`config.mk`:
```
export PLATFORM = ihp-sg13g2
export DESIGN_NAME = mem_arbiter
export DESIGN_NICKNAME = d
export VERILOG_FILES = /design/src/rtl/mem_arbiter.sv
export SDC_FILE = /design/constraint.sdc
export NUM_CORES = 1
export LEC_CHECK = 0
export BUFFER_PORTS_ARGS = -buffer_cell sg13g2_buf_2
export CAP_MARGIN = 15
export CORE_AREA = 30 30 157 160
export CTS_BUF_LIST = sg13g2_buf_8 sg13g2_buf_16
export CTS_CLUSTER_DIAMETER = 50
export DETAILED_ROUTE_END_ITERATION = 8
export DIE_AREA = 0 0 187 190
export PLACE_DENSITY = 0.92
export SLEW_MARGIN = 0
export SYNTH_ARGS = -nofsm -noshare
export SYNTH_HDL_FRONTEND = slang
export SYNTH_SLANG_ARGS = --single-unit
export TNS_END_PERCENT = 30
```
`constraint.sdc`:
```
create_clock -name clock -period 2.95 [get_ports clock]
set_input_delay 0.1475 -clock clock [delete_from_list [all_inputs] [get_ports clock]]
set_output_delay 0.1475 -clock clock [all_outputs]
set_load 0.02 [all_outputs]
```
`src/rtl/mem_arbiter.sv`:
```
// mem_arbiter: shares one burst-read / single-write memory port between the
// instruction cache (read-only) and the data cache (read/write). The data side
// wins ties, but after MAX_D_STREAK consecutive data grants taken while the
// instruction side was waiting, the instruction side is served next.
module mem_arbiter #(
  parameter int ADDR_WIDTH   = 32,
  parameter int DATA_WIDTH   = 32,
  parameter int BURST_LEN    = 4,
  parameter int MAX_D_STREAK = 3
) (
  input  logic                  clock,
  input  logic                  reset,
  // instruction side
  input  logic [ADDR_WIDTH-1:0] i_addr,
  input  logic                  i_rd,
  output logic                  i_waitrequest,
  output logic [DATA_WIDTH-1:0] i_rd_data,
  output logic                  i_rd_valid,
  // data side
  input  logic [ADDR_WIDTH-1:0] d_addr,
  input  logic                  d_rd,
  input  logic                  d_wr,
  input  logic [DATA_WIDTH-1:0] d_wr_data,
  output logic                  d_waitrequest,
  output logic [DATA_WIDTH-1:0] d_rd_data,
  output logic                  d_rd_valid,
  // memory side
  output logic [ADDR_WIDTH-1:0] mem_addr,
  output logic                  mem_rd,
  output logic                  mem_wr,
  output logic [DATA_WIDTH-1:0] mem_wr_data,
  input  logic                  mem_waitrequest,
  input  logic [DATA_WIDTH-1:0] mem_rd_data,
  input  logic                  mem_rd_valid,
  output logic                  stray_beat
);

  localparam int BEAT_W   = $clog2(BURST_LEN + 1);
  localparam int STREAK_W = $clog2(MAX_D_STREAK + 1);
  localparam logic [BEAT_W-1:0]   LAST_BEAT  = BEAT_W'(BURST_LEN - 1);
  localparam logic [STREAK_W-1:0] STREAK_MAX = STREAK_W'(MAX_D_STREAK);

  typedef enum logic [1:0] {IDLE, GNT_I, GNT_D, RD_WAIT} state_e;

  state_e                state_q, state_d;
  logic                  d_owner_q, d_owner_d;   // 1: data side owns the port
  logic                  is_wr_q, is_wr_d;       // granted command is a write
  logic [BEAT_W-1:0]     beat_q, beat_d;
  logic [STREAK_W-1:0]   streak_q, streak_d;
  logic [DATA_WIDTH-1:0] i_data_q, d_data_q;     // last beat delivered per side

  logic d_req;
  logic beat_in;

  assign d_req   = d_rd | d_wr;
  assign beat_in = (state_q == RD_WAIT) && mem_rd_valid;

  // Handshake and read-return paths are combinational so beats reach the
  // owner with zero latency; the non-owner keeps showing its last beat.
  assign i_waitrequest = !((state_q == GNT_I) && !mem_waitrequest);
  assign d_waitrequest = !((state_q == GNT_D) && !mem_waitrequest);
  assign i_rd_valid    = beat_in && !d_owner_q;
  assign d_rd_valid    = beat_in &&  d_owner_q;
  assign i_rd_data     = i_rd_valid ? mem_rd_data : i_data_q;
  assign d_rd_data     = d_rd_valid ? mem_rd_data : d_data_q;
  assign stray_beat    = mem_rd_valid && (state_q != RD_WAIT);

  // Memory command mux: present the owner's request while granted.
  always_comb begin
    // NOTE: every output of a combinational block gets a default first so no path leaves it unassigned (no latch).
    mem_addr    = '0;
    mem_rd      = 1'b0;
    mem_wr      = 1'b0;
    mem_wr_data = '0;
    case (state_q)
      GNT_I: begin
        mem_addr = i_addr;
        mem_rd   = 1'b1;
      end
      GNT_D: begin
        mem_addr    = d_addr;
        mem_rd      = !is_wr_q;
        mem_wr      = is_wr_q;
        mem_wr_data = d_wr_data;
      end
      default: ;
    endcase
  end

  // Next-state logic: arbitration, acceptance and beat counting.
  always_comb begin
    state_d   = state_q;
    d_owner_d = d_owner_q;
    is_wr_d   = is_wr_q;
    beat_d    = beat_q;
    streak_d  = streak_q;
    case (state_q)
      IDLE: begin
        if (!i_rd) streak_d = '0;
        if (d_req && (!i_rd || (streak_q != STREAK_MAX))) begin
          state_d   = GNT_D;
          d_owner_d = 1'b1;
          is_wr_d   = d_wr;                // write wins over a simultaneous read
          // Only reachable below the limit, so the streak saturates by construction.
          if (i_rd) streak_d = streak_q + STREAK_W'(1);
        end else if (i_rd) begin
          state_d   = GNT_I;
          d_owner_d = 1'b0;
          is_wr_d   = 1'b0;
          streak_d  = '0;
        end
      end
      GNT_I, GNT_D: begin
        if (!mem_waitrequest) begin
          if (is_wr_q) begin
            state_d = IDLE;
          end else begin
            state_d = RD_WAIT;
            beat_d  = '0;
          end
        end
      end
      RD_WAIT: begin
        if (mem_rd_valid) begin
          beat_d = beat_q + BEAT_W'(1);
          if (beat_q == LAST_BEAT) state_d = IDLE;
        end
      end
      default: state_d = IDLE;
    endcase
  end

  // State registers with synchronous reset; a reset abandons any transaction.
  always_ff @(posedge clock) begin
    // NOTE: sequential state uses non-blocking assignments so every register samples pre-edge values.
    if (reset) begin
      state_q   <= IDLE;
      d_owner_q <= 1'b0;
      is_wr_q   <= 1'b0;
      beat_q    <= '0;
      streak_q  <= '0;
      i_data_q  <= '0;
      d_data_q  <= '0;
    end else begin
      state_q   <= state_d;
      d_owner_q <= d_owner_d;
      is_wr_q   <= is_wr_d;
      beat_q    <= beat_d;
      streak_q  <= streak_d;
      i_data_q  <= i_rd_data;
      d_data_q  <= d_rd_data;
    end
  end

`ifndef SYNTHESIS
  // A granted requester must hold its request until the command is accepted.
  a_i_hold: assert property (@(posedge clock) disable iff (reset)
    (state_q == GNT_I) |-> i_rd);
  a_d_hold: assert property (@(posedge clock) disable iff (reset)
    (state_q == GNT_D) |-> (is_wr_q ? d_wr : d_rd));
`endif

endmodule

```
==> metrics.yaml <==
fanout_violations: 1
power_frac_seq_pct: 37.9
grt_pass1_wl_um: 31900
max_freq_mhz: 506
slew_headroom_pct: 89.0
die_h_um: 190
coreArea_um2: 16300
synthSimpleGateAreaFrac_pct: 17.5
netlist_top_cells_count: "dfrbpq_1 (73), nor2b_1 (67), inv_1 (36), mux2_1 (35)"
overflow: 0
clock-root-buffer: "buf_8"
place_inst: 745
finalMaxSlewViolations: 0
drv_cap: 0
p_sw_mw: 1.09
synth_most_common_cell: "dfrbpq_1"
hold_start: "reset"
muxShareOfSynthArea_pct: 17.1
vias_per_cell: 4.80
setup_violations: 0
clk_latency_ns: 0.29
fin_crit_ns: 1.98
clk_pin_slew_worst_paths_ns: 0.03
tightestPinTransition_ns: 0.275
avgRoutedWirePerCell_um: 31.2
htree_levels: 4
finalCritPeriodShare_pct: 67.0
place.gp.congestion: 0.736
synthesis.instances: 393
layout-drive-gt1-share_pct: 41.4
outcome: "complete, but fails checks"
area_growth_pct: 53.1
drt_first_pass_iters: 4
finalNonFillerCells: 769
cts_buffer_depth: 2
num_rows: 34
p_clk_share_pct: 29.9
report.final.hold_viol_count: 0
synth_top_cell_area_share_pct: 50.5
die_w_um: 187
drc: 0
required_ns: 2.80
tap_cells: 0
hold_path.class: "in -> reg"
grt_pass1_vias: 3691
dp.final_hpwl_um: 21400
ff2ff_path_depth: 6
grt_use_total_pct: 8.53
min_to: "beat_q[0]"
clock_sinks: 73
worstSetupPathType: "reg -> out"
tritoncts: "done"
insertedDiodeCount: 0
rsz0062_at_grt: "false"
cts_setup_buffers: 0
whs_path_depth: 2
power_density_nw_per_um2: 355
cp-start-kind: "register"
num_vias: 3693
cts_buffers: 17
wl_um: 24000
intPower_mw: 2.76
start_util_pct: 43.5
fill_cells: 810
synth_area_um2: 7080
ios: 270
clock_skew_ns: 0.00244
synth_flop_cell: "dfrbpq_1"
r2r_end: "i_data_q[26]"
synth_seq_cells: 73
failed_checks: "fanout limit"
p_sw_share_pct: 28.2
synth_comb_area_leader: "simple AND/OR/NAND/NOR gates"
syn_avg_cell_area_um2: 18.0
die_area_um2: 35500
synth_top_cell_by_area: "dfrbpq_1"
antenna_found_initial: 0
cts_hold_buf: 0
timing.setup.tns_ns: 0
cp-end-kind: "primary output"
post_cts_resized: 0
drtIter0Drc: 196
synth_area_leaders: "dfrbpq_1 (51%), mux2_1 (9.0%), nor2b_1 (8.6%)"
grt_max_degree: 17
combPwrFrac_pct: 32.1
numPortBuffers: 269
synth_xor_area_share_pct: 0.205
detail-route-antenna-nets: 0
crit_arrival_ns: 1.83
cp_max_fo: 8
synth_cell_types: 27
yosysWarnings: 1
fin_util_pct: 66.5
reg2reg_slack_ns: 1.32
peakVddDrop_mv: 14.4
power.leakage_nw: 421
synth-seq-area-share_pct: 50.5
synth_compound_area_share_pct: 8.06
nNetsFinal: 899
r2r_start: "state_q[0]"
-- layout by cell type (no fill, tap or decap), types with 2 or more instances in the layout --
| master | n |
|---|---|
| buf_1 | 36 |
| nand2_1 | 5 |
| or3_1 | 2 |
| a22oi_1 | 34 |
| nand3_1 | 5 |
| dfrbpq_1 | 73 |
| nor2_1 | 11 |
| nand2b_1 | 6 |
| o21ai_1 | 8 |
| nor2b_1 | 67 |
| buf_2 | 270 |
| a21oi_1 | 8 |
| nor3_1 | 4 |
| buf_16 | 16 |
| and2_1 | 34 |
| a221oi_1 | 3 |
| mux2_2 | 29 |
| inv_1 | 43 |
| mux2_1 | 35 |
| tiehi | 73 |
-- kinds of logic (layout without fill, tap and decap cells) --
| logic type | after synthesis | in the layout |
|---|---|---|
| flops | 73 | 73 |
| mux | 64 | 64 |
| simple gates | 138 | 138 |
| compound gates | 54 | 54 |
| other cells | 1 | 73 |
| xor+xnor | 1 | 1 |
| buf+inv | 62 | 366 |
-- final cells by class --
class	instances	area, µm²	area share (%)
multi-input cells	257	3040	28.0
inverters	36	196	1.81
clock inverters	7	38.1	0.352
flip-flops and latches	73	3580	33.0
repair buffers	306	2710	25.0
tie cells	73	530	4.89
clock buffers	17	749	6.91
-- power by group through the flow --
stage	registers [mW]	clock network [mW]	logic (mW)
after global placement	1.47	0	1.22
after global routing	1.46	1.20	1.33
after CTS	1.46	1.17	1.24
final	1.46	1.15	1.24
after floorplan	1.46	0	0.736
after detailed placement	1.47	0	1.23
-- registers in the layout, indices dropped and copies added (netlist names) --
| register | flops |
|---|---|
| is_wr_q | 1 |
| beat_q | 3 |
| i_data_q | 32 |
| streak_q | 2 |
| state_q | 2 |
| d_owner_q | 1 |
| d_data_q | 32 |
-- critical path, cell delays in order, from the launching register on --
cell,delay (ns)
dfrbpq_1,0.23
nand3_1,0.22
nor2_2,0.29
buf_2,0.22
buf_1,0.24
mux2_2,0.24
buf_2,0.11
-- worst max-delay path by stage --
stage / startpoint / to / slack [ns] / cells past startpoint
after global placement: state_q[0] / i_rd_data[22] / 1.31 / 6
final: state_q[0] / i_rd_data[25] / 0.97 / 6
after detailed placement: state_q[0] / i_rd_data[25] / 1.27 / 6
after global routing: state_q[0] / i_rd_data[26] / 0.85 / 6
after floorplan: state_q[0] / i_data_q[22] / 1.81 / 5
after CTS: state_q[0] / i_rd_data[25] / 0.96 / 6
-- stage by stage --
step	total power, mW	hold WS [ns]	area [µm²]	worst slack (ns)
2_1_floorplan	2.20	0.261	7600	1.81
3_3_place_gp	2.69	0.286	10100	1.31
3_5_place_dp	2.70	0.291	10100	1.27
4_1_cts	3.86	0.0283	10800	0.962
5_1_grt	3.99	0.0260	10800	0.855
6_report	3.84	0.0307	10800	0.973
-- routing by layer --
| layer | vias up | global-route usage [%] | routed length (µm) |
|---|---|---|---|
| Metal1 | 2044 | - | - |
| Metal2 | 1613 | 18.2 | 10800 |
| Metal3 | 36 | 16.0 | 13000 |
| Metal4 | 0 | 0.0991 | 203 |
| Metal5 | - | 0 | 0 |
(Power assumes the default switching activity.)
